Note: the PDK is modified. The flow below ran on IHP SG13G2 with a modified .lib file, in which the cells' delays, pin capacitances and power were randomly rescaled. The results are therefore not those of the original IHP SG13G2. The other PDK files (.lef, .gds, wire RC) are unchanged.

**src/rtl/hikizan_pkg.sv**
```systemverilog
// Shared definitions for the bit-serial subtractor.
// Contents:
//   state_t : controller states (idle, running, result pulse)
//   clog2   : ceiling log2, used to size the bit counter
package hikizan_pkg;

    typedef enum logic [1:0] {
        ST_IDLE = 2'd0,
        ST_RUN  = 2'd1,
        ST_DONE = 2'd2
    } state_t;

    // Returns the number of bits needed to hold values 0..value-1.
    // The result is never less than 1.
    function automatic int clog2(input int value);
        int r;
        r = 0;
        while ((1 << r) < value) begin
            r = r + 1;
        end
        if (r == 0) begin
            r = 1;
        end
        return r;
    endfunction

endpackage

```
**src/rtl/full_tasizan.sv**
```systemverilog
// One-bit full adder, the only arithmetic cell in the serial datapath.
// Ports:
//   x, y  : addend bits
//   cin   : carry in
//   sum   : sum bit
//   cout  : carry out
module full_tasizan (
    input  logic x,
    input  logic y,
    input  logic cin,
    output logic sum,
    output logic cout
);

    assign sum  = x ^ y ^ cin;
    assign cout = (x & y) | (cin & (x ^ y));

endmodule

```
**src/rtl/serial_hikizan.sv**
```systemverilog
// Bit-serial subtractor d = a - b. Each cycle handles one bit, LSB first,
// through a single full adder that adds a to the inverted b, with the carry
// preset to 1 for the two's-complement increment.
// Ports:
//   clk    : system clock, rising edge
//   rst    : asynchronous active-high reset
//   start  : operation request, sampled only while idle
//   a, b   : minuend and subtrahend, captured on the accepted start
//   busy   : high while bits are being processed
//   done   : one-cycle pulse once the result is valid
//   d      : a - b modulo 2^WIDTH, updated only on completion
//   borrow : set when a < b, unsigned
//   ovf    : signed overflow of a - b
module serial_hikizan
    import hikizan_pkg::*;
#(
    parameter int WIDTH = 8
) (
    input  logic             clk,
    input  logic             rst,
    input  logic             start,
    input  logic [WIDTH-1:0] a,
    input  logic [WIDTH-1:0] b,
    output logic             busy,
    output logic             done,
    output logic [WIDTH-1:0] d,
    output logic             borrow,
    output logic             ovf
);

    // Counter reaches WIDTH on the final step, so it needs room for WIDTH.
    localparam int CW = clog2(WIDTH + 1);

    state_t state;
    state_t state_next;

    logic             load;
    logic             step;
    logic             last;
    logic [WIDTH-1:0] a_sh;
    logic [WIDTH-1:0] b_sh;
    logic [CW-1:0]    cnt;
    logic             carry;
    logic             sum;
    logic             cout;
    logic [WIDTH-1:0] res_next;

    full_tasizan u_fa (
        .x    (a_sh[0]),
        .y    (~b_sh[0]),
        .cin  (carry),
        .sum  (sum),
        .cout (cout)
    );

    assign last = (cnt == CW'(WIDTH - 1));
    assign busy = (state == ST_RUN);
    assign done = (state == ST_DONE);

    // Partial result: each new sum bit enters at the MSB end so that after
    // WIDTH steps bit 0 has arrived at the LSB. Only WIDTH-1 earlier bits
    // need storing because the current sum completes the word.
    generate
        if (WIDTH == 1) begin : g_res_single
            assign res_next = sum;
        end else begin : g_res_multi
            logic [WIDTH-2:0] res_sh;

            assign res_next = {sum, res_sh};

            always_ff @(posedge clk or posedge rst) begin
                if (rst) begin
                    res_sh <= '0;
                end else if (step) begin
                    res_sh <= res_next[WIDTH-1:1];
                end
            end
        end
    endgenerate

    always_ff @(posedge clk or posedge rst) begin
        if (rst) begin
            state <= ST_IDLE;
        end else begin
            state <= state_next;
        end
    end

    always_comb begin
        state_next = state;
        load       = 1'b0;
        step       = 1'b0;
        case (state)
            ST_IDLE: begin
                if (start) begin
                    load       = 1'b1;
                    state_next = ST_RUN;
                end
            end
            ST_RUN: begin
                step = 1'b1;
                if (last) begin
                    state_next = ST_DONE;
                end
            end
            ST_DONE: begin
                state_next = ST_IDLE;
            end
            default: begin
                state_next = ST_IDLE;
            end
        endcase
    end

    // On the last step a_sh[0]/b_sh[0] hold the operand sign bits and
    // res_next[WIDTH-1] is the result sign, which is all ovf needs.
    always_ff @(posedge clk or posedge rst) begin
        if (rst) begin
            a_sh   <= '0;
            b_sh   <= '0;
            cnt    <= '0;
            carry  <= 1'b0;
            d      <= '0;
            borrow <= 1'b0;
            ovf    <= 1'b0;
        end else if (load) begin
            a_sh  <= a;
            b_sh  <= b;
            cnt   <= '0;
            carry <= 1'b1;
        end else if (step) begin
            a_sh  <= a_sh >> 1;
            b_sh  <= b_sh >> 1;
            cnt   <= cnt + CW'(1);
            carry <= cout;
            if (last) begin
                d      <= res_next;
                borrow <= ~cout;
                ovf    <= (a_sh[0] ^ b_sh[0]) & (res_next[WIDTH-1] ^ a_sh[0]);
            end
        end
    end

endmodule

```
**config.mk**
```make
export PLATFORM = ihp-sg13g2
export DESIGN_NAME = serial_hikizan
export DESIGN_NICKNAME = d
export VERILOG_FILES = /design/src/rtl/hikizan_pkg.sv /design/src/rtl/full_tasizan.sv /design/src/rtl/serial_hikizan.sv
export SDC_FILE = /design/constraint.sdc
export NUM_CORES = 1
export LEC_CHECK = 0
export ABC_AREA = 1
export ABC_CLOCK_PERIOD_IN_PS = 1000
export BUFFER_PORTS_ARGS = -buffer_cell sg13g2_buf_2
export CELL_PAD_IN_SITES_DETAIL_PLACEMENT = 1
export CELL_PAD_IN_SITES_GLOBAL_PLACEMENT = 1
export CORE_UTILIZATION = 40
export DETAILED_ROUTE_END_ITERATION = 8
export GPL_TIMING_DRIVEN = 0
export LIB_FILES = /design/modified/sg13g2_stdcell_typ_1p20V_25C.lib
export PLACE_DENSITY = 0.78
export SLEW_MARGIN = 25
export SYNTH_ARGS = -nofsm -noshare
export SYNTH_HDL_FRONTEND = slang
export SYNTH_HIERARCHICAL = 1
export SYNTH_SLANG_ARGS = --single-unit
```
**constraint.sdc**
```tcl
create_clock -name clk -period 1 [get_ports clk]
set_input_delay 0.15 -clock clk [delete_from_list [all_inputs] [get_ports clk]]
set_output_delay 0.15 -clock clk [all_outputs]
set_load 0.01 [all_outputs]
```
**ihp-sg13g2_excerpts/config.mk**
```make
# Excerpt of ihp-sg13g2/config.mk
# The design's config.mk overrides what is set with ?=.
export DONT_USE_CELLS += \
sg13g2_lgcp_1 \
sg13g2_sighold \
sg13g2_slgcp_1 \
sg13g2_dfrbp_2
export MIN_ROUTING_LAYER    ?= Metal2
export MAX_ROUTING_LAYER    ?= Metal5
```
**ihp-sg13g2_excerpts/tech.lef**
```lef
# Excerpt of ihp-sg13g2/lef/sg13g2_tech.lef
LAYER Metal2
  TYPE ROUTING ;
  DIRECTION VERTICAL ;
  PITCH 0.48 ;
  WIDTH 0.20 ;
END Metal2
LAYER Metal3
  TYPE ROUTING ;
  DIRECTION HORIZONTAL ;
  PITCH 0.42 ;
  WIDTH 0.20 ;
END Metal3
LAYER Metal4
  TYPE ROUTING ;
  DIRECTION VERTICAL ;
  PITCH 0.48 ;
  WIDTH 0.20 ;
END Metal4
LAYER Metal5
  TYPE ROUTING ;
  DIRECTION HORIZONTAL ;
  PITCH 0.42 ;
  WIDTH 0.20 ;
END Metal5
# Excerpt of ihp-sg13g2/lef/sg13g2_stdcell.lef
SITE CoreSite
  CLASS CORE ;
  SIZE 0.48 BY 3.78 ;
END CoreSite
```
**ihp-sg13g2_excerpts/setRC.tcl**
```tcl
# Excerpt of ihp-sg13g2/setRC.tcl
# kohm/um and pF/um, for estimates until the routed wires are extracted.
set_layer_rc -layer Metal2 -resistance 2.53519E-03 -capacitance 1.69121E-04
set_layer_rc -layer Metal3 -resistance 1.54329E-03 -capacitance 1.82832E-04
set_layer_rc -layer Metal4 -resistance 6.31424E-04 -capacitance 1.66454E-04
set_layer_rc -layer Metal5 -resistance 6.84051E-04 -capacitance 8.57431E-05
set_wire_rc -signal -resistance 2.07259E-03 -capacitance 1.73072E-04
set_wire_rc -clock -resistance 2.48603E-03 -capacitance 1.44812E-04
```
**ihp-sg13g2_excerpts/modified/cells.lib**
```liberty
/* modified .lib (not the original values) */
/* An excerpt, not the whole library; the values are the modified ones that the flow read. It holds,
   for a selection of cell families, the type with the most total area after synthesis (run 1). It
   also covers part of the worst setup path after synthesis (run 1). Delay tables are given for some
   arcs of that path, cut to the rows and columns near its slews and loads. Further tables are
   examples, with their first few index points only. Other cells, attributes and tables are omitted.
   */
/* /design/modified/sg13g2_stdcell_typ_1p20V_25C.lib (modified) */
library (sg13g2_stdcell_typ_1p20V_25C) {
  delay_model : table_lookup;
  capacitive_load_unit (1,pf);
  leakage_power_unit : "1pW";
  time_unit : "1ns";
  voltage_unit : "1V";
  nom_voltage : 1.2;
  power_lut_template (POWER_7x7ds1) {
    variable_1 : input_transition_time;
    variable_2 : total_output_net_capacitance;
  }
  lu_table_template (TIMING_DELAY_7x7ds1) {
    variable_1 : input_net_transition;
    variable_2 : total_output_net_capacitance;
  }
  power_lut_template (passive_POWER_7x1ds1) {
    variable_1 : input_transition_time;
  }
  cell (sg13g2_a21oi_1) {
    area : 9.072;
    cell_leakage_power : 176.295;
    pin (Y) {
      direction : "output";
      function : "!((A1*A2)+B1)";
      timing () {
        related_pin : "A1";
        timing_sense : negative_unate;
        timing_type : combinational;
        cell_rise (TIMING_DELAY_7x7ds1) {
          index_1 ("0.0186, 0.0966, 0.174");
          index_2 ("0.001, 0.0234");
          values ( \
            "0.059576, 0.226953", \
            "0.0922627, 0.268176", \
            "0.110155, 0.302834" \
          );
        }
      }
      internal_power () {
        related_pin : "B1";
        rise_power (POWER_7x7ds1) {
          index_1 ("0.0186, 0.0966");
          index_2 ("0.001, 0.0234, 0.039");
          values ( \
            "0.00178587, 0.00214219, 0.00210932", \
            "0.00173854, 0.00194401, 0.00198226" \
          );
        }
      }
    }
    pin (A1) {
      direction : "input";
      capacitance : 0.00343587;
    }
    pin (A2) {
      direction : "input";
      capacitance : 0.00347642;
    }
    pin (B1) {
      direction : "input";
      capacitance : 0.00328125;
    }
  }
  cell (sg13g2_and3_1) {
    area : 12.7008;
    cell_leakage_power : 228.793;
    pin (X) {
      direction : "output";
      function : "(A*B*C)";
      timing () {
        related_pin : "A";
        timing_sense : positive_unate;
        timing_type : combinational;
        cell_rise (TIMING_DELAY_7x7ds1) {
          index_1 ("0.0186, 0.0966");
          index_2 ("0.001, 0.0234");
          values ( \
            "0.0782133, 0.143992", \
            "0.105879, 0.172102" \
          );
        }
      }
    }
    pin (A) {
      direction : "input";
      capacitance : 0.00263715;
    }
    pin (B) {
      direction : "input";
      capacitance : 0.00261499;
    }
    pin (C) {
      direction : "input";
      capacitance : 0.00262338;
    }
  }
  cell (sg13g2_buf_8) {
    area : 23.5872;
    cell_leakage_power : 928.205;
    pin (X) {
      direction : "output";
      function : "A";
      timing () {
        related_pin : "A";
        timing_sense : positive_unate;
        timing_type : combinational;
        cell_rise (TIMING_DELAY_7x7ds1) {
          index_1 ("0.0186, 0.0966");
          index_2 ("0.001, 0.1872");
          values ( \
            "0.0519595, 0.119701", \
            "0.087121, 0.155956" \
          );
        }
      }
    }
    pin (A) {
      direction : "input";
      capacitance : 0.00625302;
    }
  }
  cell (sg13g2_dfrbpq_1) {
    area : 48.9888;
    cell_leakage_power : 867.877;
    pin (Q) {
      direction : "output";
      function : "IQ";
      timing () {
        related_pin : "CLK";
        timing_sense : non_unate;
        timing_type : rising_edge;
        cell_rise (TIMING_DELAY_7x7ds1) {
          index_1 ("0.0186, 0.0966");
          index_2 ("0.001, 0.0234");
          values ( \
            "0.218837, 0.310178", \
            "0.271436, 0.363583" \
          );
        }
      }
    }
    pin (CLK) {
      direction : "input";
      capacitance : 0.00232653;
      internal_power () {
        rise_power (passive_POWER_7x1ds1) {
          index_1 ("0.0186, 0.0966");
          values ( \
            "0.0144713, 0.0139653" \
          );
        }
      }
    }
    pin (D) {
      direction : "input";
      capacitance : 0.00119248;
    }
    pin (RESET_B) {
      direction : "input";
      capacitance : 0.00427279;
    }
    ff (IQ,IQN) {
      clear : "RESET_B'";
      clocked_on : "CLK";
      next_state : "D";
    }
  }
  cell (sg13g2_inv_1) {
    area : 5.4432;
    cell_leakage_power : 97.0249;
    pin (Y) {
      direction : "output";
      function : "!(A)";
      timing () {
        related_pin : "A";
        timing_sense : negative_unate;
        timing_type : combinational;
        cell_rise (TIMING_DELAY_7x7ds1) {
          index_1 ("0.0186, 0.0966");
          index_2 ("0.001, 0.0234, 0.039");
          values ( \
            "0.0176856, 0.0730113, 0.110198", \
            "0.0342567, 0.109546, 0.148214" \
          );
        }
      }
    }
    pin (A) {
      direction : "input";
      capacitance : 0.00220794;
    }
  }
  cell (sg13g2_inv_4) {
    area : 10.8864;
    pin (Y) {
      direction : "output";
      function : "!(A)";
      timing () {
        related_pin : "A";
        timing_sense : negative_unate;
        timing_type : combinational;
        cell_rise (TIMING_DELAY_7x7ds1) {
          index_1 ("0.0186, 0.0966, 0.174, 0.3294");
          index_2 ("0.001, 0.0936, 0.156");
          values ( \
            "0.0143706, 0.0725923, 0.109922", \
            "0.0267168, 0.109069, 0.147843", \
            "0.032655, 0.137892, 0.181327", \
            "0.0395209, 0.182486, 0.237193" \
          );
        }
      }
    }
    pin (A) {
      direction : "input";
      capacitance : 0.00864025;
    }
  }
  cell (sg13g2_mux2_1) {
    area : 18.144;
    cell_leakage_power : 413.85;
    pin (X) {
      direction : "output";
      function : "(!S*A0)+(S*A1)";
      timing () {
        related_pin : "A0";
        timing_sense : positive_unate;
        timing_type : combinational;
        cell_rise (TIMING_DELAY_7x7ds1) {
          index_1 ("0.0186, 0.0966, 0.174");
          index_2 ("0.001, 0.0234, 0.039");
          values ( \
            "0.0886492, 0.167891, 0.2177", \
            "0.128499, 0.208114, 0.258031", \
            "0.155616, 0.236233, 0.286311" \
          );
        }
      }
    }
    pin (A0) {
      direction : "input";
      capacitance : 0.00255811;
    }
    pin (A1) {
      direction : "input";
      capacitance : 0.00265384;
    }
    pin (S) {
      direction : "input";
      capacitance : 0.00464629;
    }
  }
  cell (sg13g2_nand2_2) {
    area : 10.8864;
    pin (Y) {
      direction : "output";
      function : "!(A*B)";
      timing () {
        related_pin : "B";
        timing_sense : negative_unate;
        timing_type : combinational;
        cell_fall (TIMING_DELAY_7x7ds1) {
          index_1 ("0.0186, 0.0966, 0.174, 0.3294");
          index_2 ("0.001, 0.0468");
          values ( \
            "0.0419248, 0.166481", \
            "0.0716944, 0.212691", \
            "0.0884079, 0.252129", \
            "0.109297, 0.316876" \
          );
        }
      }
    }
    pin (A) {
      direction : "input";
      capacitance : 0.00575937;
    }
    pin (B) {
      direction : "input";
      capacitance : 0.00588452;
    }
  }
  cell (sg13g2_nand2b_1) {
    area : 9.072;
    cell_leakage_power : 335.693;
    pin (Y) {
      direction : "output";
      function : "!(!A_N*B)";
    }
    pin (A_N) {
      direction : "input";
      capacitance : 0.00230945;
    }
    pin (B) {
      direction : "input";
      capacitance : 0.00311613;
    }
  }
  cell (sg13g2_nor2_1) {
    area : 7.2576;
    cell_leakage_power : 180.773;
    pin (Y) {
      direction : "output";
      function : "!(A+B)";
      timing () {
        related_pin : "B";
        timing_sense : negative_unate;
        timing_type : combinational;
        cell_rise (TIMING_DELAY_7x7ds1) {
          index_1 ("0.0186, 0.0966");
          index_2 ("0.001, 0.0234");
          values ( \
            "0.034026, 0.161169", \
            "0.0559856, 0.19506" \
          );
        }
        cell_fall (TIMING_DELAY_7x7ds1) {
          index_1 ("0.0186, 0.0966, 0.174");
          index_2 ("0.001, 0.0234, 0.039");
          values ( \
            "0.0210612, 0.070791, 0.103883", \
            "0.0414686, 0.11499, 0.150903", \
            "0.0523619, 0.147991, 0.19026" \
          );
        }
      }
      internal_power () {
        related_pin : "B";
        rise_power (POWER_7x7ds1) {
          index_1 ("0.0186, 0.0966, 0.174");
          index_2 ("0.001, 0.0234, 0.039");
          values ( \
            "0.00283408, 0.00336417, 0.00336735", \
            "0.00272824, 0.0030428, 0.00308786", \
            "0.00292375, 0.00301473, 0.00303889" \
          );
        }
      }
    }
    pin (A) {
      direction : "input";
      capacitance : 0.00325353;
    }
    pin (B) {
      direction : "input";
      capacitance : 0.00312339;
    }
  }
  cell (sg13g2_o21ai_1) {
    area : 9.072;
    cell_leakage_power : 226.686;
    pin (Y) {
      direction : "output";
      function : "!((A1+A2)*B1)";
      timing () {
        related_pin : "A1";
        timing_sense : negative_unate;
        timing_type : combinational;
        cell_rise (TIMING_DELAY_7x7ds1) {
          index_1 ("0.0186, 0.0966, 0.174");
          index_2 ("0.001, 0.0234, 0.039");
          values ( \
            "0.106946, 0.357803, 0.529574", \
            "0.152557, 0.409651, 0.581875", \
            "0.182214, 0.454024, 0.626878" \
          );
        }
      }
    }
    pin (A1) {
      direction : "input";
      capacitance : 0.00350641;
    }
    pin (A2) {
      direction : "input";
      capacitance : 0.00347422;
    }
    pin (B1) {
      direction : "input";
      capacitance : 0.00333802;
    }
  }
}
```
(results with the modified .lib)
### The excerpt's cells in the synthesized netlist (run 1)

Cells by type
* dfrbpq_1: count 40, area 1959.6 µm²
* nor2_1: count 70, area 508.0 µm²
* a21oi_1: count 23, area 208.7 µm²
* inv_1: count 25, area 136.1 µm²
* nand2b_1: count 14, area 127.0 µm²
* buf_8: count 3, area 70.8 µm²
* mux2_1: count 3, area 54.4 µm²
* nand2_2: count 4, area 43.5 µm²
* inv_4: count 2, area 21.8 µm²
* and3_1: count 1, area 12.7 µm²
* o21ai_1: count 1, area 9.1 µm²
* other types (9): count 28, area 288.5 µm²
* total: count 214, area 3440.1 µm²

### Slew, load and delay along the worst setup path after synthesis (run 1)

Ideal clock, no wire load.

* path kind: register -> register
* clock arrival at the launching flip-flop: 0.0000 ns

Arcs
* dfrbpq_1: pins CLK -> Q, transitions rise -> rise, slew at the input 0.0000 ns, load capacitance 0.0155 pF, cell delay 0.2653 ns, arrival at the output 0.2653 ns
* nand2_2: pins B -> Y, transitions rise -> fall, slew at the input 0.1020 ns, load capacitance 0.0307 pF, cell delay 0.1654 ns, arrival at the output 0.4308 ns
* inv_4: pins A -> Y, transitions fall -> rise, slew at the input 0.1329 ns, load capacitance 0.0426 pF, cell delay 0.0713 ns, arrival at the output 0.5021 ns
* nand2_2: pins B -> Y, transitions rise -> fall, slew at the input 0.0589 ns, load capacitance 0.0072 pF, cell delay 0.0752 ns, arrival at the output 0.5772 ns
* inv_1: pins A -> Y, transitions fall -> rise, slew at the input 0.0592 ns, load capacitance 0.0096 pF, cell delay 0.0514 ns, arrival at the output 0.6287 ns
* buf_8: pins A -> X, transitions rise -> rise, slew at the input 0.0461 ns, load capacitance 0.0300 pF, cell delay 0.0750 ns, arrival at the output 0.7036 ns
* nor2_1: pins B -> Y, transitions rise -> fall, slew at the input 0.0275 ns, load capacitance 0.0030 pF, cell delay 0.0282 ns, arrival at the output 0.7318 ns
* nor2_1: pins B -> Y, transitions fall -> rise, slew at the input 0.0330 ns, load capacitance 0.0012 pF, cell delay 0.0392 ns, arrival at the output 0.7710 ns

* data arrival time: 0.7710 ns
* data required time: 0.8332 ns
* setup slack: 0.0623 ns

(results with the modified .lib)
==> results of run 1 <==
cell families (layout without fill, tap and decap cells):
family,count (synthesis),in the layout,synth area share [%]
DFF,40,40,57.0
muxes,3,3,1.58
buffers and inverters,37,122,8.60
AOI/OAI and AO/OA,25,25,6.75
and+or+nand+nor,109,109,26.1
cell type report:
type	instances	area [sq um]
Multi-Input combinational cell	137	1380
Timing Repair Buffer	76	924
Fill cell	554	3620
Sequential cell	40	1970
Clock buffer	9	131
Buffer	6	142
Inverter	31	196
worst paths after layout:
check	end	slack (ns)	cells past startpoint
worst max-delay path	a_sh[2]	-0.02	8
worst min-delay path	b_sh[4]	0.20	3
worst max register to register	a_sh[2]	-0.02	8
worst min register to register	d[2]	0.38	2
max in group asynchronous	d[5]	0.30	4
min in group asynchronous	carry	0.39	3
worst reg2reg max path, stage by stage, from the launching register on:
cell	delay, ns
dfrbpq_2	0.28
inv_2	0.04
nand2_2	0.07
buf_8	0.09
nand2_2	0.07
buf_2	0.08
buf_8	0.07
nor2_1	0.06
nand2b_1	0.10
cells in the final DEF, fill, tap and decap left out, drive strengths merged:
cell type | netlist | final
mux2 | 3 | 3
nand2b | 14 | 14
buf | 6 | 91
dfrbpq | 40 | 40
inv | 31 | 31
and3 | 1 | 1
o21ai | 1 | 1
a21oi | 24 | 24
nor2b | 7 | 7
nor3 | 7 | 7
nor2 | 74 | 74
nand2 | 6 | 6
power groups by stage:
| stage | Sequential (mW) | Clock [mW] | Combinational (mW) |
|---|---|---|---|
| after floorplan | 4.41 | 0 | 1.39 |
| after global placement | 4.40 | 0 | 1.86 |
| after detailed placement | 4.42 | 0 | 2.00 |
| after CTS | 4.43 | 0.627 | 2.56 |
| after global routing | 4.51 | 0.699 | 3.47 |
| final | 4.44 | 0.612 | 3.16 |
state kept, by name, indices dropped and copies added, names as in the netlist:
name and count:
d 8, carry 1, g_res_multi.res_sh 7, b_sh 8
state 2, ovf 1, a_sh 8, cnt 4
borrow 1
routing by layer:
metal	up-vias	part of all wire, %	global-route usage [%]
Metal5	-	0	0
Metal4	0	1.3	0.118
Metal3	10	41	9.57
Metal2	705	57	15.8
Metal1	861	-	-
through the flow:
step | power, mW | hold slack (ns) | utilization, % | setup TNS [ns] | instances
after floorplan | 5.80 | 0.321 | - | 0 | 214
after global placement | 6.26 | 0.370 | 44.4 | -13.40 | 244
after detailed placement | 6.42 | 0.373 | 45.5 | -9.15 | 257
after CTS | 7.61 | 0.192 | 51.9 | -0.0433 | 282
after global routing | 8.68 | 0.187 | 56.7 | -1.61 | 299
final | 8.22 | 0.200 | 56.7 | -0.0154 | 299
timing repair:
item,4_1_cts,5_1_grt
cloned,0,0
setup endpoints to repair,38,35
pin swaps,9,17
gates resized for setup,45,60
setup buffers,17,20
==> impl_table.tex, run 1 <==
\begin{tabular}{lr}
\hline
Metric & Value \\
\hline
\multicolumn{2}{l}{\textbf{Setup path}} \\
\quad Kind of start point of the critical path & flop \\
\quad Cell family with most CP delay & simple AND/OR/NAND/NOR gates \\
\quad Critical path launch point & state[1] \\
\quad Critical-path cell list & inv\_2, nand2\_2, buf\_8, nand2\_2, buf\_2, buf\_8, nor2\_1, nand2b\_1 \\
\quad CP max FO & 5 \\
\quad Sort of element at the end of the critical path & flop \\
\quad Total buffers and inverters traversed by the critical path & 4 \\
\quad Required time reported for the critical path endpoint & 1.03 ns \\
\quad CP Data Arrival Time & 1.05 ns \\
\quad FF-to-FF Start & state[1] \\
\quad Largest stage delay on the critical path & 0.28 ns \\
\quad Type of the setup path with the least slack & flop to flop \\
\quad Highest-delay cell along the critical path & dfrbpq\_2 \\
\multicolumn{2}{l}{\textbf{Power and ir drop}} \\
\quad Power per standard cell area & 1730 nW/um\^{}2 \\
\quad Portion of total power attributed to combinational logic & 38.5\% \\
\quad Switching power share of the total & 23.9\% \\
\quad Leakage component of the power & 457 nW \\
\quad Clock network fraction of total power & 7.5\% \\
\quad Worst VDD drop & 0.0121 V \\
\quad Internal Pwr Total & 6.25 mW \\
\quad Net switching power & 1.96 mW \\
\quad Part of the total power dissipated in sequential elements & 54.1\% \\
\multicolumn{2}{l}{\textbf{Yosys}} \\
\quad Number of instances in the synthesized netlist & 214 \\
\quad Syn Std Cell Area & 3440 sq um \\
\quad List of most frequent post-synthesis cells & 70 x nor2\_1, 40 x dfrbpq\_1, 25 x inv\_1, 23 x a21oi\_1, 14 x nand2b\_1 \\
\quad Largest cells by area after synthesis & dfrbpq\_1 57\%, nor2\_1 15\%, a21oi\_1 6.1\%, inv\_1 4.0\%, nand2b\_1 3.7\% \\
\quad Synthesis-stage register bit count & 40 \\
\quad Yosys top cell by area & dfrbpq\_1 \\
\quad Synthesized net count & 233 \\
\quad Total of warnings raised by yosys & 4 \\
\quad Most used DFF post-synth & dfrbpq\_1 \\
\quad Register area share after synthesis & 57.0\% \\
\quad Top-area cell type share of the netlist area & 57.0\% \\
\quad Number of distinct library cells after synthesis & 20 \\
\quad Syn Area/Cell & 16.1 sq um \\
\quad Most used standard cell by instance count after synthesis & nor2\_1 \\
\multicolumn{2}{l}{\textbf{Routing}} \\
\quad Metal2 wire length & 4120 microns \\
\quad Detailed Route Iter0 Violations & 90 \\
\quad Total Metal4 wirelength after detailed routing & 93 microns \\
\quad Remaining design rule violation count & 0 \\
\quad Metal3 Wirelength & 2970 microns \\
\quad Router iterations before antenna repair & 4 \\
\quad DR WL/cell & 24.0 microns \\
\quad Vias & 1576 \\
\quad Aggregate routed wire length & 7190 microns \\
\quad Routed vias/inst & 5.27 \\
\quad Antenna Violating Nets Remaining & 0 \\
\multicolumn{2}{l}{\textbf{Cells and area}} \\
\quad Post-layout nets & 320 \\
\quad Post-layout instance area & 4740 sq um \\
\quad Post-synthesis to final-layout area growth & 37.9\% \\
\quad Total inserted antenna cells & 0 \\
\quad Fraction of final layout cells with drive strength greater than 1 & 45.5\% \\
\multicolumn{2}{l}{\textbf{Timing}} \\
\quad Hold Violations, Final & 0 \\
\quad Worst Clk Skew & 0.00302 ns \\
\quad Final Worst Setup Slack & -0.0154 ns \\
\quad Final setup vio count & 1 \\
\quad Tcrit/Tclk final & 102\% \\
\quad Max-fanout violation count & 0 \\
\quad Unrepaired setup endpoints after global routing & true \\
\quad Worst slew pin tran & 0.203 ns \\
\quad Number of pins with negative max-slew slack in the final report & 0 \\
\quad Top achievable clock speed & 985 MHz \\
\quad Rel. slew slack & 91.9\% \\
\quad Period minus WS final & 1.02 ns \\
\multicolumn{2}{l}{\textbf{Clock network}} \\
\quad Number of hold-repair buffers added at the cts stage & 0 \\
\quad Number of H-tree branching levels & 3 \\
\quad CTS tree & built \\
\quad TritonCTS buffer count & 9 \\
\quad Maximum buffer depth of the clock tree & 2 \\
\quad Clock root buffer & buf\_4 \\
\quad Post-CTS clock slew at the launch and capture registers of the worst setup and hold paths & 0.04 ns \\
\quad Sink count of the clock tree & 40 \\
\quad Worst-skew pair later-pin latency & 0.20 ns \\
\multicolumn{2}{l}{\textbf{Global route}} \\
\quad GRT Resource Usage Total & 6.17\% \\
\quad Wire length of the first global-routing pass & 10900 microns \\
\quad Maximum number of pins on one net before global-route repair & 9 \\
\quad Number of antenna violations at the first check in global routing & 0 \\
\quad Via count of the first global-routing pass & 1764 \\
\quad Remaining global-route overflow & 0 \\
\multicolumn{2}{l}{\textbf{Min path}} \\
\quad Hold Crit Start & b[4] \\
\quad Worst hold-check path type & input port to flop \\
\multicolumn{2}{l}{\textbf{Status}} \\
\quad Failing checks & negative setup slack \\
\quad Run status & finished, violations left \\
\multicolumn{2}{l}{\textbf{Floorplan}} \\
\quad Tap Count & 0 \\
\quad Total number of placement rows & 24 \\
\quad Std-Cell Core Area & 8360 sq um \\
\quad Effective utilization at floorplan & 41.1\% \\
\quad Chip Width & 128 microns \\
\quad Vertical die dimension & 128 microns \\
\quad I/O pin count & 31 \\
\quad Die area & 16300 sq um \\
\multicolumn{2}{l}{\textbf{Placed design}} \\
\quad DP Area & 3810 sq um \\
\quad Hpwl dp & 4690 microns \\
\quad Worst slack at placement & -0.444 ns \\
\quad Count of buffers from port buffering & 30 \\
\quad Final GP Congestion & 0.478 \\
\multicolumn{2}{l}{\textbf{Job}} \\
\quad Number of max-cap violations & 0 \\
\hline
\end{tabular}
No activity file was read; power rests on OpenSTA's default activity.
==> run 2, diff against run 1 <==
--- a/config.mk
+++ b/config.mk
@@ -8,14 +8,12 @@
 export ABC_AREA = 1
 export ABC_CLOCK_PERIOD_IN_PS = 1000
 export BUFFER_PORTS_ARGS = -buffer_cell sg13g2_buf_2
-export CELL_PAD_IN_SITES_DETAIL_PLACEMENT = 1
-export CELL_PAD_IN_SITES_GLOBAL_PLACEMENT = 1
-export CORE_UTILIZATION = 40
+export CORE_UTILIZATION = 50
 export DETAILED_ROUTE_END_ITERATION = 8
 export GPL_TIMING_DRIVEN = 0
 export LIB_FILES = /design/modified/sg13g2_stdcell_typ_1p20V_25C.lib
-export PLACE_DENSITY = 0.78
-export SLEW_MARGIN = 25
+export PLACE_DENSITY = 0.87
+export SLEW_MARGIN = 5
 export SYNTH_ARGS = -nofsm -noshare
 export SYNTH_HDL_FRONTEND = slang
 export SYNTH_HIERARCHICAL = 1
(results with the modified .lib)
==> run 2 against run 1 <==
Effect of this change:
- the flow still finishes with violations (negative setup slack)
- largest cell class unchanged
- routed wire length rose by 15%
- global-route usage increased by 1.1 points
- first-iteration DRC count grew 53%
- non-clock buffer count decreased by 9
- core utilization up 14 points
- flip-flop and latch count unchanged
- sequential power is 0.9% higher
==> impl_table.tex, run 2 (synthesis gave the netlist of run 1 again) <==
\begin{tabular}{lr}
\hline
Metric & Value \\
\hline
\multicolumn{2}{l}{\textbf{Status}} \\
\quad Run status & finished, violations left \\
\quad Failing checks & negative setup slack \\
\multicolumn{2}{l}{\textbf{Setup path}} \\
\quad CP max FO & 8 \\
\quad End of the worst register-to-register path & b\_sh[6] \\
\quad Reg-to-reg slack, setup & -0.08 ns \\
\quad Highest-delay cell along the critical path & dfrbpq\_2 \\
\quad Critical-path cell list & inv\_2, nand2\_2, buf\_8, buf\_4, buf\_16, nor2b\_1, a21oi\_1, nand2b\_1 \\
\quad Worst setup path end & b\_sh[6] \\
\quad CP Data Arrival Time & 1.11 ns \\
\quad Critical path launch point & state[1] \\
\quad FF-to-FF Start & state[1] \\
\quad Depth of the most critical reg-to-reg path & 8 \\
\quad Largest stage delay on the critical path & 0.27 ns \\
\quad Sort of element at the end of the critical path & flop \\
\quad Required time reported for the critical path endpoint & 1.03 ns \\
\quad Kind of start point of the critical path & flop \\
\quad Type of the setup path with the least slack & flop to flop \\
\multicolumn{2}{l}{\textbf{Timing}} \\
\quad Rel. slew slack & 91.3\% \\
\quad Max-fanout violation count & 0 \\
\quad Number of pins with negative max-slew slack in the final report & 0 \\
\quad Worst slew pin tran & 0.217 ns \\
\quad Hold Worst Slack & 0.197 ns \\
\quad Worst Clk Skew & 0.00582 ns \\
\quad Period minus WS final & 1.08 ns \\
\quad Final Worst Setup Slack & -0.0791 ns \\
\quad Top achievable clock speed & 927 MHz \\
\quad Unrepaired setup endpoints after global routing & true \\
\quad Final setup vio count & 25 \\
\quad Tcrit/Tclk final & 108\% \\
\quad Hold Violations, Final & 0 \\
\multicolumn{2}{l}{\textbf{Floorplan}} \\
\quad Vertical die dimension & 118 microns \\
\quad I/O pin count & 31 \\
\quad Die area & 13900 sq um \\
\quad Chip Width & 118 microns \\
\quad Std-Cell Core Area & 6550 sq um \\
\quad Total number of placement rows & 21 \\
\quad Effective utilization at floorplan & 52.5\% \\
\quad Tap Count & 0 \\
\multicolumn{2}{l}{\textbf{Clock network}} \\
\quad Number of H-tree branching levels & 3 \\
\quad CTS tree & built \\
\quad Sink count of the clock tree & 40 \\
\quad Post-CTS clock slew at the launch and capture registers of the worst setup and hold paths & 0.04 ns \\
\quad Number of hold-repair buffers added at the cts stage & 0 \\
\quad TritonCTS buffer count & 9 \\
\quad Worst-skew pair later-pin latency & 0.20 ns \\
\quad Clock root buffer & buf\_4 \\
\quad Maximum buffer depth of the clock tree & 2 \\
\multicolumn{2}{l}{\textbf{Cells and area}} \\
\quad Top Registers & a\_sh x8, b\_sh x8, d x8 \\
\quad Core utilization of the finished layout & 70.8\% \\
\quad Final cell count without fillers & 290 \\
\quad Post-layout nets & 311 \\
\quad Fraction of final layout cells with drive strength greater than 1 & 44.8\% \\
\quad Total inserted antenna cells & 0 \\
\quad Top library cells by usage in the layout, fill and taps aside & 40 x nor2\_1, 35 x dfrbpq\_1, 34 x nor2\_2 \\
\quad Total of fill cells in the finished design & 266 \\
\quad Most common cell after layout, fill and taps aside & nor2\_1 \\
\quad Post-synthesis to final-layout area growth & 34.9\% \\
\multicolumn{2}{l}{\textbf{Global route}} \\
\quad Metal4 usage in global routing & 0.342\% \\
\quad Maximum number of pins on one net before global-route repair & 9 \\
\quad Via count of the first global-routing pass & 1617 \\
\quad Number of antenna violations at the first check in global routing & 0 \\
\quad Wire length of the first global-routing pass & 10900 microns \\
\quad Remaining global-route overflow & 0 \\
\quad Metal2 Usage GRT & 21.3\% \\
\quad GR Layer Usage Metal3 & 9.00\% \\
\quad GRT Resource Usage Total & 7.25\% \\
\quad Grt peak-use layer & Metal2 \\
\multicolumn{2}{l}{\textbf{Routing}} \\
\quad Vias & 1783 \\
\quad Metal3 Wirelength & 3010 microns \\
\quad Antenna Violating Nets Remaining & 0 \\
\quad Router iterations before antenna repair & 4 \\
\quad DR WL/cell & 28.6 microns \\
\quad Aggregate routed wire length & 8290 microns \\
\quad Metal2 wire length & 4530 microns \\
\quad Routed vias/inst & 6.15 \\
\quad Remaining design rule violation count & 0 \\
\quad Detailed Route Iter0 Violations & 138 \\
\quad Total Metal4 wirelength after detailed routing & 731 microns \\
\multicolumn{2}{l}{\textbf{Placed design}} \\
\quad DP Cell Count & 258 \\
\quad Hpwl dp & 4460 microns \\
\quad Count of buffers from port buffering & 30 \\
\quad Final GP Congestion & 0.466 \\
\multicolumn{2}{l}{\textbf{Job}} \\
\quad Number of max-cap violations & 0 \\
\multicolumn{2}{l}{\textbf{Power and ir drop}} \\
\quad Leakage component of the power & 314 nW \\
\quad Worst VDD drop & 0.0152 V \\
\quad Power per standard cell area & 1790 nW/um\^{}2 \\
\quad Total power consumption of the routed design & 8.33 mW \\
\multicolumn{2}{l}{\textbf{Min path}} \\
\quad Worst hold-check path type & input port to flop \\
\hline
\end{tabular}
[run 2: cell types whose count changed in the layout (fill, tap and decap cells not counted), sizes merged]
cell,change
buf,-9
[run 2: report_power, final]
part / internal [mW] / switching, mW
logic: 1.67 / 1.55
clock network: 0.307 / 0.326
registers: 4.19 / 0.294
[run 2: layout make-up]
class | instances | area [sq um] | share of cell area (%)
Multi-Input combinational cell | 137 | 1380 | 29.8
Buffer | 6 | 123 | 2.66
Timing Repair Buffer | 67 | 840 | 18.1
Sequential cell | 40 | 1970 | 42.4
Clock buffer | 9 | 131 | 2.81
Inverter | 31 | 194 | 4.18
[run 2: worst min-delay path by stage]
stage,startpoint,to,cells past startpoint,slack (ns)
4_1_cts,a[7],a_sh[7],4,0.19
3_3_place_gp,d[6],d[6],2,0.37
3_5_place_dp,d[1],d[1],2,0.38
2_1_floorplan,a[7],a_sh[7],3,0.32
6_report,a[3],a_sh[3],3,0.20
5_1_grt,a[6],a_sh[6],3,0.18
[run 2: what timing repair did]
item / 4_1_cts / 5_1_grt
pin swaps: 6 / 7
resized for setup: 38 / 55
setup buffers: 10 / 13
setup endpoints to repair: 37 / 33
[run 2: layer usage]
| layer | vias to the layer above | part of all wire (%) |
|---|---|---|
| Metal1 | 845 | - |
| Metal5 | - | 0.24 |
| Metal3 | 103 | 36 |
| Metal2 | 833 | 55 |
| Metal4 | 2 | 8.8 |
[run 2: critical path: cells and delay by family (launching register included)]
family                 cells  cell delay (ns)
DFF                        1             0.27
and+or+nand+nor            3             0.26
buffers and inverters      4             0.31
AOI/OAI and AO/OA          1             0.08
[run 2: per-stage QoR]
stage / setup WS, ns / setup TNS [ns] / instance area, sq um
after floorplan: 0.0292 / 0 / 3440
after global routing: -0.136 / -2.11 / 4640
after CTS: -0.0285 / -0.282 / 4210
after global placement: -0.263 / -11.41 / 3710
after detailed placement: -0.408 / -8.39 / 3810
final: -0.0791 / -0.973 / 4640
==> run 3, diff against run 2 <==
--- a/config.mk
+++ b/config.mk
@@ -13,6 +13,7 @@
 export GPL_TIMING_DRIVEN = 0
 export LIB_FILES = /design/modified/sg13g2_stdcell_typ_1p20V_25C.lib
 export PLACE_DENSITY = 0.87
+export SKIP_CTS_REPAIR_TIMING = 1
 export SLEW_MARGIN = 5
 export SYNTH_ARGS = -nofsm -noshare
 export SYNTH_HDL_FRONTEND = slang
(results with the modified .lib)
==> run 3 against run 2 <==
Effect of this change:
- the run still ends with negative setup slack unresolved
- die area did not move
- count of clock-buffer cells in the layout did not move
- cell area rose by 1.4%
- first-iteration DRC count fell by 7.2%
- largest cell class unchanged
- clock power fell by 1%
==> impl_table.tex, run 3 (synthesis gave the netlist of run 1 again) <==
\begin{tabular}{lr}
\hline
Metric & Value \\
\hline
\multicolumn{2}{l}{\textbf{Cells and area}} \\
\quad Top Registers & a\_sh x8, b\_sh x8, d x8 \\
\quad Core utilization of the finished layout & 71.8\% \\
\quad Total of fill cells in the finished design & 260 \\
\quad Post-synthesis to final-layout area growth & 36.9\% \\
\quad Total inserted antenna cells & 0 \\
\quad Storage element area & 1970 sq um \\
\quad Fraction of final layout cells with drive strength greater than 1 & 44.6\% \\
\quad Most common cell after layout, fill and taps aside & nor2\_1 \\
\quad Post-layout nets & 315 \\
\quad Area of combinational cells with multiple inputs & 1370 sq um \\
\quad Top library cells by usage in the layout, fill and taps aside & 38 x nor2\_1, 36 x nor2\_2, 35 x dfrbpq\_1, 35 x buf\_2, 25 x buf\_1 \\
\multicolumn{2}{l}{\textbf{Min path}} \\
\quad Worst hold-check path type & input port to flop \\
\quad Number of cells traversed by the worst hold path & 4 \\
\quad Hold Crit Start & b[7] \\
\quad Hold-critical path endpoint & b\_sh[7] \\
\multicolumn{2}{l}{\textbf{Routing}} \\
\quad Total Metal4 wirelength after detailed routing & 424 microns \\
\quad Router iterations before antenna repair & 4 \\
\quad Aggregate routed wire length & 7480 microns \\
\quad Vias & 1717 \\
\quad DR WL/cell & 25.4 microns \\
\quad Remaining design rule violation count & 0 \\
\quad Antenna Violating Nets Remaining & 0 \\
\quad Detailed Route Iter0 Violations & 128 \\
\quad Metal2 wire length & 4220 microns \\
\quad Routed vias/inst & 5.84 \\
\quad Metal3 Wirelength & 2830 microns \\
\multicolumn{2}{l}{\textbf{Floorplan}} \\
\quad Effective utilization at floorplan & 52.5\% \\
\quad I/O pin count & 31 \\
\quad Vertical die dimension & 118 microns \\
\quad Total number of placement rows & 21 \\
\quad Chip Width & 118 microns \\
\quad Std-Cell Core Area & 6550 sq um \\
\quad Tap Count & 0 \\
\quad Die area & 13900 sq um \\
\multicolumn{2}{l}{\textbf{Clock network}} \\
\quad TritonCTS buffer count & 9 \\
\quad Maximum buffer depth of the clock tree & 2 \\
\quad Sink count of the clock tree & 40 \\
\quad Worst-skew pair later-pin latency & 0.20 ns \\
\quad CTS tree & built \\
\quad Clock root buffer & buf\_4 \\
\quad Number of H-tree branching levels & 3 \\
\quad Post-CTS clock slew at the launch and capture registers of the worst setup and hold paths & 0.04 ns \\
\multicolumn{2}{l}{\textbf{Power and ir drop}} \\
\quad Worst VDD drop & 0.0151 V \\
\quad Leakage component of the power & 306 nW \\
\quad Portion of total power attributed to combinational logic & 38.6\% \\
\quad Power per standard cell area & 1760 nW/um\^{}2 \\
\quad Internal Pwr Total & 6.22 mW \\
\quad Net switching power & 2.06 mW \\
\quad Switching power share of the total & 24.9\% \\
\quad Clock network fraction of total power & 7.5\% \\
\quad Total power consumption of the routed design & 8.28 mW \\
\quad Part of the total power dissipated in sequential elements & 53.8\% \\
\multicolumn{2}{l}{\textbf{Placed design}} \\
\quad Hpwl dp & 4460 microns \\
\quad Count of buffers from port buffering & 30 \\
\quad Final GP Congestion & 0.466 \\
\multicolumn{2}{l}{\textbf{Timing}} \\
\quad Top achievable clock speed & 876 MHz \\
\quad Final Worst Setup Slack & -0.141 ns \\
\quad Worst Clk Skew & 0.00910 ns \\
\quad Max-fanout violation count & 0 \\
\quad Final setup vio count & 34 \\
\quad Rel. slew slack & 91.7\% \\
\quad Tcrit/Tclk final & 114\% \\
\quad Unrepaired setup endpoints after global routing & true \\
\quad Period minus WS final & 1.14 ns \\
\quad Number of pins with negative max-slew slack in the final report & 0 \\
\quad Worst slew pin tran & 0.209 ns \\
\quad Hold Violations, Final & 0 \\
\multicolumn{2}{l}{\textbf{Global route}} \\
\quad Remaining global-route overflow & 0 \\
\quad Number of antenna violations at the first check in global routing & 0 \\
\quad Wire length of the first global-routing pass & 9390 microns \\
\quad Via count of the first global-routing pass & 1477 \\
\quad Maximum number of pins on one net before global-route repair & 9 \\
\quad GRT Resource Usage Total & 6.18\% \\
\multicolumn{2}{l}{\textbf{Setup path}} \\
\quad CP max FO & 8 \\
\quad Kind of start point of the critical path & flop \\
\quad End of the worst register-to-register path & d[1] \\
\quad Reg-to-reg slack, setup & -0.14 ns \\
\quad FF-to-FF Start & cnt[2] \\
\quad Depth of the most critical reg-to-reg path & 8 \\
\quad Required time reported for the critical path endpoint & 1.02 ns \\
\quad CP Data Arrival Time & 1.16 ns \\
\quad Sort of element at the end of the critical path & flop \\
\quad Type of the setup path with the least slack & flop to flop \\
\multicolumn{2}{l}{\textbf{Job}} \\
\quad Number of max-cap violations & 0 \\
\multicolumn{2}{l}{\textbf{Status}} \\
\quad Run status & finished, violations left \\
\quad Failing checks & negative setup slack \\
\hline
\end{tabular}
[run 3: layout make-up]
type / instances / share of cell area (%)
Inverter: 31 / 4.12
Sequential cell: 40 / 41.8
Multi-Input combinational cell: 137 / 29.1
Buffer: 6 / 3.47
Timing Repair Buffer: 71 / 18.7
Clock buffer: 9 / 2.77
[run 3: stage by stage]
stage                     instances  setup TNS (ns)  worst slack [ns]  area, sq um  hold WS (ns)
after global routing            294           -3.95            -0.191         4710         0.189
after floorplan                 214               0            0.0292         3440         0.321
after CTS                       267           -8.70            -0.460         3940         0.189
after detailed placement        258           -8.39            -0.408         3810         0.376
after global placement          244          -11.41            -0.263         3710         0.370
final                           294           -2.27            -0.141         4710         0.197
[run 3: power by group through the flow]
stage	clock network (mW)	registers [mW]	logic (mW)
CTS	0.621	4.39	1.99
finish	0.625	4.46	3.20
floorplan	0	4.41	1.39
global route	0.690	4.50	3.44
detailed placement	0	4.42	1.97
global placement	0	4.40	1.84
[run 3: routing by layer]
metal | vias to the layer above | GRT usage, % | part of all wire (%)
Metal4 | 0 | 0 | 5.7
Metal2 | 793 | 18.1 | 56
Metal1 | 846 | - | -
Metal3 | 78 | 7.97 | 38
Metal5 | - | 0 | 0
[run 3: worst max-delay path, cell delays in order (launching register included)]
cell and delay, ns:
dfrbpq_1 0.31, nand2_1 0.16, nor2_2 0.11, nand2_2 0.12, inv_2 0.05, buf_8 0.07, buf_16 0.07, nor2_2 0.03
nor2_1 0.06
[run 3: worst max path at each step]
stage / from / end / depth (start not counted) / slack [ns]
4_1_cts: state[0] / d[0] / 9 / -0.46
5_1_grt: cnt[2] / borrow / 7 / -0.19
6_report: cnt[2] / d[1] / 8 / -0.14
3_3_place_gp: rst / a_sh[3] / 2 / -0.26
3_5_place_dp: state[0] / d[6] / 9 / -0.41
2_1_floorplan: rst / a_sh[0] / 1 / 0.03
